$ cat src/rtl/dtc_feature_driver.sv
// dtc_feature_driver: serial feature collector and result returner for dtc_* classifiers; DTC_DRV_HIST_EN adds an 8-deep class history
module dtc_feature_driver #(
  parameter int N_FEAT = 13,
  parameter int LAT = 0,
  parameter int CNT_W = 16
) (
  input  logic clk,
  input  logic rst,
  input  logic s_valid,
  output logic s_ready,
  input  logic s_bit,
  output logic [N_FEAT-1:0] dtc_inp,
  input  logic dtc_outp,
  output logic m_valid,
  input  logic m_ready,
  output logic m_class,
  input  logic cnt_clr,
  output logic [CNT_W-1:0] pos_count
`ifdef DTC_DRV_HIST_EN
  ,
  output logic [7:0] hist
`endif
);
  localparam logic [1:0] COLLECT = 2'd0, WAIT = 2'd1, HOLD = 2'd2;
  localparam int IW = N_FEAT > 1 ? $clog2(N_FEAT) : 1;
  logic [1:0] state_q, state_d;
  logic [IW-1:0] idx_q, idx_d;
  logic [3:0] wcnt_q, wcnt_d;
  logic [N_FEAT-1:0] inp_q, inp_d;
  logic m_valid_q, m_valid_d, m_class_q, m_class_d;
  logic [CNT_W-1:0] cnt_q, cnt_d;
  logic acc, hs, last;
  assign s_ready = !rst && state_q == COLLECT;
  assign acc = s_valid && s_ready;
  assign hs = m_valid_q && m_ready;
  assign last = idx_q == IW'(N_FEAT - 1);
  assign dtc_inp = inp_q;
  assign m_valid = m_valid_q;
  assign m_class = m_class_q;
  assign pos_count = cnt_q;
  always_comb begin
    state_d = state_q;
    idx_d = idx_q;
    wcnt_d = wcnt_q;
    inp_d = inp_q;
    m_valid_d = m_valid_q;
    m_class_d = m_class_q;
    if (acc) begin
      inp_d[idx_q] = s_bit;
      idx_d = last ? '0 : idx_q + 1'b1;
      state_d = last ? WAIT : COLLECT;
      wcnt_d = last ? 4'(LAT) : wcnt_q;
    end
    if (state_q == WAIT) begin
      state_d = wcnt_q == 4'd0 ? HOLD : WAIT;
      m_valid_d = wcnt_q == 4'd0;
      m_class_d = wcnt_q == 4'd0 ? dtc_outp : m_class_q;
      wcnt_d = wcnt_q == 4'd0 ? wcnt_q : wcnt_q - 1'b1;
    end
    if (hs) begin
      m_valid_d = 1'b0;
      state_d = COLLECT;
    end
    // clear has priority over a same-cycle positive handshake
    cnt_d = cnt_clr ? '0 : (hs && m_class_q && !(&cnt_q)) ? cnt_q + 1'b1 : cnt_q;
  end
  always_ff @(posedge clk) begin
    if (rst) begin
      state_q <= COLLECT;
      idx_q <= '0;
      wcnt_q <= '0;
      inp_q <= '0;
      m_valid_q <= 1'b0;
      m_class_q <= 1'b0;
      cnt_q <= '0;
    end else begin
      state_q <= state_d;
      idx_q <= idx_d;
      wcnt_q <= wcnt_d;
      inp_q <= inp_d;
      m_valid_q <= m_valid_d;
      m_class_q <= m_class_d;
      cnt_q <= cnt_d;
    end
  end
`ifdef DTC_DRV_HIST_EN
  logic [7:0] hist_q, hist_d;
  assign hist = hist_q;
  always_comb hist_d = hs ? {hist_q[6:0], m_class_q} : hist_q;
  always_ff @(posedge clk) begin
    if (rst) hist_q <= '0;
    else hist_q <= hist_d;
  end
`endif
endmodule

$ cat config.mk
export PLATFORM = ihp-sg13g2
export DESIGN_NAME = dtc_feature_driver
export DESIGN_NICKNAME = d
export VERILOG_FILES = /design/src/rtl/dtc_feature_driver.sv
export SDC_FILE = /design/constraint.sdc
export NUM_CORES = 1
export LEC_CHECK = 0
export BUFFER_PORTS_ARGS = -buffer_cell sg13g2_buf_2
export CAP_MARGIN = 5
export CORE_MARGIN = 24
export CORE_UTILIZATION = 61
export DETAILED_ROUTE_END_ITERATION = 6
export HOLD_SLACK_MARGIN = 0.12
export PLACE_DENSITY = 0.85
export RECOVER_POWER = 100
export SYNTH_ARGS = -nofsm -noshare
export SYNTH_HDL_FRONTEND = slang
export SYNTH_SLANG_ARGS = --single-unit
$ cat constraint.sdc
create_clock -name clk -period 2.15 [get_ports clk]
set_input_delay 0.1075 -clock clk [delete_from_list [all_inputs] [get_ports clk]]
set_output_delay 0.1075 -clock clk [all_outputs]
set_load 0.01 [all_outputs]
==> results.json, run 1 <==
{
  "status": "finished, final reports clean",
  "core_area_mm2": 0.00606,
  "antenna_left": 0,
  "clockPowerShare_pct": 24.1,
  "p_seq_share_pct": 72.3,
  "tightestPinTransition_ns": 0.495,
  "port_buffers": 38,
  "worst_setup_path_start_kind": "input pin",
  "synth-xor-area-share_pct": 0.737,
  "syn_area_mm2": 0.00394,
  "power.combinational.fraction_pct": 3.6,
  "total_power_mw": 1.43,
  "power_density_mw_per_mm2": 304,
  "synth-compound-area-share_pct": 9.02,
  "clkLatencyLatePin_ns": 0.22,
  "first_iter_violations": 180,
  "worstPathRequired_ns": 2.25,
  "dieWidth_um": 128,
  "synth_commonest_cells": "41 x dfrbpq_1, 22 x a21oi_1, 22 x nor2b_1, 20 x nand4_1, 16 x nand3_1",
  "fin_nets": 334,
  "gp_congestion": 0.482,
  "synth_comb_area_leader": "simple AND/OR/NAND/NOR gates",
  "nWellTaps": 0,
  "die_area_mm2": 0.0165,
  "ys_top_cells_by_area": "dfrbpq_1 51%, nand4_1 5.5%, a21oi_1 5.1%, mux2_1 5.1%, nor2b_1 5.1%",
  "hpwl_um": 5500,
  "placed_cells": 313,
  "hold_viol_final": 0,
  "ys.flop_type": "dfrbpq_1",
  "setup-violations-final": 0,
  "critPathMaxStageDelay_ns": 0.42,
  "seq_area_frac_synth_pct": 51.0,
  "power.switching_uw": 218,
  "antenna_cells": 0,
  "synth_cell_types": 27,
  "cp_num_buf_inv": 2,
  "synth.mux.area_fraction_pct": 5.06,
  "crit_chain": "dlygate4sd3_1, buf_1, nor3_1, nand4_1, mux2_1, nor2b_1",
  "synth_top_area_cell": "dfrbpq_1",
  "r2r-start": "state_q[0]$_SDFFE_PP0P_",
  "critPathCaptureType": "register",
  "p_int_mw": 1.22,
  "htree_num_levels": 3,
  "synth-seq-cells": 41,
  "synth_top_area_share_pct": 51.0,
  "io_pins": 39,
  "die-height_um": 128,
  "syn2layout_area_growth_pct": 19.6,
  "clk_pin_slew_worst_paths_ns": 0.04,
  "fin_cells": 332,
  "critPathLaunch": "rst",
  "synth.most_common_cell": "dfrbpq_1",
  "routed_wl_um": 7050,
  "dp_slack_ns": 0.870,
  "fmax_ghz": 0.631,
  "ir_worst_vdd_v": 0.00152,
  "min_path_type": "in -> reg",
  "grt_pass1_wl_um": 11200,
  "clock_sinks": 41,
  "grtUsageTotal_pct": 6.06,
  "drtPass1Iterations": 4,
  "cts_root_buffer": "buf_4",
  "via_count": 1940,
  "slowest_stage": "nand4_1",
  "leakage_nw": 102,
  "crit_fanout": 8,
  "tritoncts": "built",
  "core.rowCount": 20,
  "wl_per_cell_um": 21.2,
  "relSlewSlack_pct": 80.2,
  "postCtsSetupBuffers": 0,
  "clock_path_buffers": 2,
  "syn_area_per_cell_um2": 17.0,
  "overflow": 0,
  "cts_made_buffers": 9,
  "period_minus_slack_ns": 1.58,
  "grt_max_degree": 9,
  "arrival_ns": 1.69,
  "critPathKind": "in -> reg",
  "hp-start": "dtc_outp",
  "finClkSkew_ns": 0.00446,
  "layout_setup_ws_ns": 0.566,
  "path_delay_family": "simple AND/OR/NAND/NOR gates",
  "swShare_pct": 15.2,
  "drv_cap": 0,
  "yosys.area_share.simple_pct": 30.8,
  "finalCritPeriodShare_pct": 73.7,
  "drv_fanout": 0,
  "final_layout_size_suffix_gt1_share_pct": 4.22,
  "grt_pass1_vias": 1858,
  "synth_cells": 232,
  "grt_antenna_before_repair": 0,
  "tns_ns": 0,
  "drcViolationCount": 0,
  "yosys_warnings": 1,
  "rsz0062_at_grt": "no",
  "viasPerCell": 5.84,
  "slew_viol_final": 0,
  "start_util_pct": 65.0
}
[path summary, 6_finish.rpt]
check / end / slack (ns) / depth (start not counted)
worst max register to register: dtc_inp[12]$_SDFFE_PP0P_ / 0.73 / 4
worst max-delay path: dtc_inp[12]$_SDFFE_PP0P_ / 0.57 / 6
worst min register to register: dtc_inp[3]$_SDFFE_PP0P_ / 0.31 / 2
worst min-delay path: m_class$_SDFFE_PP0P_ / 0.14 / 3
[worst register-to-register path, delay by kind of cell, from the launching register on]
family,cells,stage delay [ns]
multiplexers,1,0.21
flip-flops,1,0.20
AND/OR/NAND/NOR,3,0.89
[per-stage QoR]
step	hold slack [ns]	instance area (µm²)	utilization (%)
4_1_cts	0.131	4810	79.4
2_1_floorplan	0.231	4230	-
3_3_place_gp	0.280	4590	75.8
6_report	0.138	4710	77.8
5_1_grt	0.126	4710	77.8
3_5_place_dp	0.279	4590	75.8
[layer usage]
metal	vias to the layer above	wire (µm)	global-route usage (%)
Metal1	1031	-	-
Metal2	874	3820	16.0
Metal3	35	3080	9.05
Metal4	0	140	0
Metal5	-	0	0
[cells in the final DEF (no fill, tap or decap), types with 11 or more instances in the layout]
| cell type | netlist | layout |
|---|---|---|
| nor2_1 | 12 | 12 |
| nor3_1 | 13 | 15 |
| nand3_1 | 16 | 16 |
| inv_1 | 8 | 15 |
| dfrbpq_1 | 41 | 41 |
| nand4_1 | 20 | 20 |
| mux2_1 | 11 | 11 |
| buf_1 | 8 | 47 |
| a21oi_1 | 22 | 22 |
| nor2b_1 | 22 | 22 |
| tiehi | 1 | 41 |
[area by class of cell]
cell class	instances	area (µm²)
Clock buffer	9	131
Clock inverter	7	38.1
Fill cell	278	1350
Inverter	8	43.5
Multi-Input combinational cell	171	1760
Sequential cell	41	2010
Tie cell	41	298
Timing Repair Buffer	55	435
[power groups by stage]
stage	combinational [mW]	sequential [mW]	clock (mW)
2_1_floorplan	0.0344	1.05	0
3_3_place_gp	0.0474	1.05	0
3_5_place_dp	0.0481	1.05	0
4_1_cts	0.0515	1.04	0.351
5_1_grt	0.0584	1.04	0.384
6_report	0.0516	1.04	0.345
[registers in the layout (all words and copies together), names as in the netlist]
name	count
pos_count	16
dtc_inp	13
idx_q	4
wcnt_q	4
state_q	2
m_class	1
m_valid	1
[timing repair]
item / 4_1_cts / 5_1_grt
endpoints found under the hold margin: 4 / 0
setup endpoints to repair: 0 / 0
hold buffers: 3 / 0
gates resized for setup: 0 / 0
[cells by family (layout without fill, tap and decap cells)]
| logic type | after synthesis | count (layout) |
|---|---|---|
| other | 1 | 41 |
| buffers and inverters | 19 | 79 |
| and+or+nand+nor | 121 | 121 |
| muxes | 11 | 11 |
| DFF | 41 | 41 |
| AOI/OAI and AO/OA | 37 | 37 |
| xor gates and xnor gates | 2 | 2 |
No activity file was read; power rests on OpenSTA's default activity.
==> run 2: changes to the inputs <==
Settings changed: CORE_UTILIZATION 61 to 56, PLACE_DENSITY 0.85 to 0.79.
Clock period 2.15 ns to 1.6 ns, I/O delays scaled along.
==> run 2 against run 1 <==
Worst hold slack gained 0.026 ns. Power increased by 35%. Critical endpoint is now m_class$_SDFFE_PP0P_. Critical path depth shrank 1. First-iteration DRC count shrank 24%. Sequential power is 34% higher. Setup slack got worse by 0.30 ns. Highest routed layer unchanged. Die area rose by 5.6%. Non-clock buffer count is 2 higher. Largest power group unchanged. Clock power is 34% higher. Via count is 0.41% lower. Final area grew 1.3%.
==> results.json, run 2 (synthesis gave the netlist of run 1 again) <==
{
  "drtPass1Iterations": 4,
  "fin_nets": 336,
  "crit_chain": "nor2_1, nand4_1, mux2_1, nor2b_1, dlygate4sd3_1",
  "worst_setup_path_start_kind": "register",
  "critPathMaxStageDelay_ns": 0.36,
  "start_util_pct": 59.4,
  "rsz0062_at_grt": "no",
  "crit_fanout": 5,
  "syn2layout_area_growth_pct": 21.2,
  "io_pins": 39,
  "multi_input_area_mm2": 0.00179,
  "worstPathRequired_ns": 1.71,
  "wirelength_metal2_um": 4080,
  "nWellTaps": 0,
  "grt_pass1_vias": 1934,
  "wl_metal4_um": 230,
  "routed_wl_um": 7400,
  "fin_cells": 334,
  "fillCellCount": 342,
  "grtUsageTotal_pct": 6.05,
  "gp_congestion": 0.509,
  "setup-violations-final": 0,
  "slew_viol_final": 0,
  "dieWidth_um": 132,
  "period_minus_slack_ns": 1.33,
  "cts_resized": 0,
  "largest_reg_flops": 16,
  "wl_metal3_um": 3090,
  "postCtsSetupBuffers": 0,
  "hold_viol_final": 0,
  "hp-start": "s_valid",
  "antenna_cells": 0,
  "tritoncts": "built",
  "regArea_mm2": 0.00201,
  "core_area_mm2": 0.00663,
  "critPathKind": "reg -> reg",
  "overflow": 0,
  "tightestPinTransition_ns": 0.378,
  "power_density_mw_per_mm2": 404,
  "slowest_stage": "dlygate4sd3_1",
  "placed_cells": 313,
  "drcViolationCount": 0,
  "grt_max_degree": 9,
  "critPathLaunch": "wcnt_q[0]$_SDFFE_PP0P_",
  "first_iter_violations": 136,
  "die_area_mm2": 0.0174,
  "relSlewSlack_pct": 84.9,
  "grt_pass1_wl_um": 12000,
  "tns_ns": 0,
  "finClkSkew_ns": 0.00550,
  "grt_antenna_before_repair": 0,
  "drv_fanout": 0,
  "drv_cap": 0,
  "min_path_type": "in -> reg",
  "antenna_left": 0,
  "die-height_um": 132,
  "cts_made_buffers": 9,
  "hpwl_um": 5660,
  "viasPerCell": 5.78,
  "final_common_cell": "buf_1",
  "status": "finished, final reports clean",
  "clock_sinks": 41,
  "fmax_ghz": 0.752,
  "cts_root_buffer": "buf_4",
  "core.rowCount": 21,
  "layout_common_cells": "46 x buf_1, 41 x dfrbpq_1, 41 x tiehi, 22 x a21oi_1, 22 x nor2b_1",
  "clk_pin_slew_worst_paths_ns": 0.04,
  "critPathCaptureType": "register",
  "arrival_ns": 1.44,
  "finalCritPeriodShare_pct": 83.1,
  "via_count": 1932,
  "final_layout_size_suffix_gt1_share_pct": 5.39,
  "clock_path_buffers": 2,
  "htree_num_levels": 3,
  "port_buffers": 38,
  "highest_layer": "Metal4",
  "clkLatencyLatePin_ns": 0.23,
  "leakage_nw": 132,
  "wl_per_cell_um": 22.2,
  "ir_worst_vdd_v": 0.00197,
  "r2r-start": "wcnt_q[0]$_SDFFE_PP0P_"
}
-- run 2: changes by cell type in the layout (fill, tap and decap cells not counted), sizes merged --
cell	before	now
dlygate4sd3	3	5
-- run 2: area by class of cell --
type	instances	area share (%)
clock inverters	7	0.798
repair buffers	57	9.84
tie cells	41	6.23
flip-flops and latches	41	42.0
multi-input cells	171	37.4
inverters	8	0.912
clock buffers	9	2.73
-- run 2: what timing repair did --
| item | in CTS | in global routing |
|---|---|---|
| setup endpoints to repair | 0 | 0 |
| endpoints found under the hold margin | 10 | 0 |
| hold buffers | 5 | 0 |
-- run 2: through the flow --
step                hold WS [ns]  area (µm²)  util (%)  setup WS, ns  power, mW
floorplan                  0.204        4230         -         0.454       1.46
global placement           0.241        4590      69.3         0.412       1.48
detailed placement         0.243        4590      69.3         0.324       1.48
CTS                        0.149        4840      73.0         0.277       1.95
global route               0.161        4780      72.1         0.177       2.00
finish                     0.164        4780      72.1         0.270       1.93
-- run 2: layer usage --
metal   up-vias  global-route usage (%)
Metal5        -                       0
Metal3       42                    8.66
Metal4        0                       0
Metal1     1040                       -
Metal2      850                    16.4
-- run 2: power breakdown --
| part | switching [mW] | internal, mW |
|---|---|---|
| registers | 0.00291 | 1.39 |
| logic | 0.0470 | 0.0245 |
| clock network | 0.244 | 0.220 |
| total | 0.294 | 1.63 |
-- run 2: worst paths after layout --
check,end,slack (ns),cells past startpoint
max reg2reg,m_class$_SDFFE_PP0P_,0.27,5
min,state_q[0]$_SDFFE_PP0P_,0.16,3
min reg2reg,dtc_inp[11]$_SDFFE_PP0P_,0.31,2
max,m_class$_SDFFE_PP0P_,0.27,5
-- run 2: critical path: cells and delay by family (launching register included) --
kind | cells | cell delay (ns)
buf+inv | 1 | 0.36
flops | 1 | 0.21
mux | 1 | 0.19
simple gates | 3 | 0.46
==> run 3: changes to the inputs <==
Settings changed: ABC_AREA from default to 1.
Clock period 1.6 ns to 1.25 ns, I/O delays scaled along.
==> run 3 against run 2 <==
The flow now finishes with violations (setup timing). Non-clock buffer count rose by 38. Setup slack got worse by 0.35 ns. Clock power up 26%. Sequential power grew 28%. Die area is 1.0% lower. Critical path depth grew 7. Clock skew shrank 0.0018 ns. Highest routed layer is now Metal5.
==> results.json, run 3 <==
{
  "routed_wl_um": 7500,
  "cts_root_buffer": "buf_4",
  "fmax_ghz": 0.753,
  "die_area_mm2": 0.0172,
  "grt_antenna_before_repair": 0,
  "cts_made_buffers": 9,
  "tightestPinTransition_ns": 0.252,
  "synth.most_common_cell": "inv_1",
  "grtUsageTotal_pct": 6.05,
  "worstPathRequired_ns": 1.36,
  "wl_per_cell_um": 18.3,
  "dp_slack_ns": -0.0600,
  "ys_top_cells_by_area": "dfrbpq_1 52%, nand2_1 7.9%, a21oi_1 7.5%, inv_1 6.2%, nor2_1 4.5%",
  "synth_cell_types": 26,
  "grt_pass1_wl_um": 12100,
  "port_buffers": 38,
  "viasPerCell": 4.97,
  "syn_area_mm2": 0.00388,
  "clk_pin_slew_worst_paths_ns": 0.04,
  "largest_reg_flops": 16,
  "violations": "setup timing",
  "total_power_mw": 2.45,
  "placedInstanceArea_mm2": 0.00467,
  "clkLatencyLatePin_ns": 0.22,
  "worst_setup_path_start_kind": "register",
  "leakage_nw": 114,
  "fin_nets": 412,
  "overflow": 0,
  "fillCellCount": 311,
  "layout_common_cells": "75 x buf_1, 51 x inv_1, 41 x tiehi, 39 x dfrbpq_1, 38 x nand2_1",
  "antenna_cells": 0,
  "core_area_mm2": 0.00659,
  "finalCritPeriodShare_pct": 106,
  "synth_cells": 266,
  "nWellTaps": 0,
  "drv_fanout": 0,
  "grt_max_degree": 9,
  "synth_top_area_share_pct": 51.8,
  "htree_num_levels": 3,
  "tritoncts": "built",
  "power_density_mw_per_mm2": 483,
  "grt_pass1_vias": 2023,
  "final_layout_size_suffix_gt1_share_pct": 11.7,
  "via_count": 2038,
  "critPathCaptureType": "register",
  "core.rowCount": 21,
  "drcViolationCount": 0,
  "drtPass1Iterations": 4,
  "hpwl_um": 5610,
  "synth-seq-cells": 41,
  "die-height_um": 131,
  "syn2layout_area_growth_pct": 30.8,
  "syn_area_per_cell_um2": 14.6,
  "antenna_left": 0,
  "synth_top_area_cell": "dfrbpq_1",
  "synth_commonest_cells": "44 x inv_1, 42 x nand2_1, 41 x dfrbpq_1, 32 x a21oi_1, 24 x nor2_1",
  "gp_congestion": 0.488,
  "first_iter_violations": 112,
  "arrival_ns": 1.44,
  "start_util_pct": 58.8,
  "final_cell_area_mm2": 0.00507,
  "rsz0062_at_grt": "yes",
  "layout_setup_ws_ns": -0.0786,
  "drv_cap": 0,
  "ir_worst_vdd_v": 0.00364,
  "hold_viol_final": 0,
  "min_path_type": "in -> reg",
  "critPathKind": "reg -> reg",
  "finClkSkew_ns": 0.00373,
  "slew_viol_final": 0,
  "yosys_warnings": 1,
  "clock_sinks": 41,
  "clock_path_buffers": 2,
  "final_common_cell": "buf_1",
  "seq_area_frac_synth_pct": 51.8,
  "io_pins": 39,
  "period_minus_slack_ns": 1.33,
  "setup-violations-final": 16,
  "status": "finished, violations left",
  "ys.flop_type": "dfrbpq_1",
  "relSlewSlack_pct": 89.9,
  "crit_fanout": 3,
  "dieWidth_um": 131
}
-- run 3: changes by cell type in the layout (fill, tap and decap cells not counted), moves of 8 or more --
cell     before  now
nand2_1       9   38
o21ai_1      10   18
buf_1        46   75
nor2b_1      22    9
nand2_2       0    8
inv_1        15   51
nand4_1      20    2
mux2_1       11    0
nor2_1       12   20
and4_1        8    0
-- run 3: final timing paths --
check	end	cells after the start	slack, ns	start
setup / recovery	pos_count[14]$_SDFFE_PP0P_	12	-0.08	pos_count[1]$_SDFFE_PP0P_
hold reg to reg	dtc_inp[10]$_SDFFE_PP0P_	2	0.29	dtc_inp[10]$_SDFFE_PP0P_
setup reg to reg	pos_count[14]$_SDFFE_PP0P_	12	-0.08	pos_count[1]$_SDFFE_PP0P_
hold / removal	idx_q[1]$_SDFFE_PP0P_	5	0.13	s_valid
-- run 3: area by class of cell --
class                           count  area, µm²  area share (%)
Inverter                           45        247            4.86
Tie cell                           41        298            5.86
Sequential cell                    41       2010            39.6
Multi-Input combinational cell    172       1570            30.9
Clock inverter                      7       38.1           0.751
Timing Repair Buffer               95        782            15.4
Clock buffer                        9        131            2.57
-- run 3: metal layers --
| metal | routed length, µm | track usage, % | part of all wire (%) |
|---|---|---|---|
| Metal2 | 4440 | 17.1 | 59 |
| Metal3 | 2740 | 8.16 | 36 |
| Metal4 | 301 | 0 | 4.0 |
| Metal5 | 25 | 0 | 0.33 |
-- run 3: metrics by stage --
| stage | TNS, ns | utilization [%] | std cells | hold slack [ns] |
|---|---|---|---|---|
| 2_1_floorplan | -0.310 | - | 306 | 0.201 |
| 3_3_place_gp | -0.0195 | 70.9 | 369 | 0.268 |
| 3_5_place_dp | -0.542 | 70.9 | 369 | 0.274 |
| 4_1_cts | -0.338 | 76.4 | 403 | 0.143 |
| 5_1_grt | -3.81 | 77.0 | 410 | 0.164 |
| 6_report | -0.534 | 77.0 | 410 | 0.130 |
-- run 3: logic make-up (layout without fill, tap and decap cells) --
logic type / Yosys count / in the layout / share of synthesized area (%)
AND/OR/NAND/NOR: 114 / 114 / 24.3
XOR/XNOR: 5 / 5 / 1.87
buffers and inverters: 52 / 156 / 9.07
AO/OA/AOI/OAI: 53 / 53 / 12.8
flip-flops: 41 / 41 / 51.8
other: 1 / 41 / 0.187
-- run 3: repair_timing --
item	4_1_cts	5_1_grt
pin swaps	4	8
setup endpoints to repair	15	32
hold buffers	5	0
setup buffers	13	8
resized for setup	5	11
hold endpoints to repair	11	0
-- run 3: where the power goes --
| group | total, mW | switching, mW | internal (mW) |
|---|---|---|---|
| Clock | 0.586 | 0.304 | 0.281 |
| Sequential | 1.78 | 0.00414 | 1.78 |
| Combinational | 0.0837 | 0.0540 | 0.0296 |
-- run 3: critical path: stages (launching register included) --
cell and delay [ns]:
dfrbpq_2 0.20, nand2_2 0.06, nor3_2 0.11, nand4_1 0.10, buf_2 0.11, buf_1 0.08, nor2_2 0.07, nand2_2 0.06
nor2b_2 0.06, nand3_1 0.13, nand2b_1 0.13, nor2_1 0.07, nor2b_1 0.03
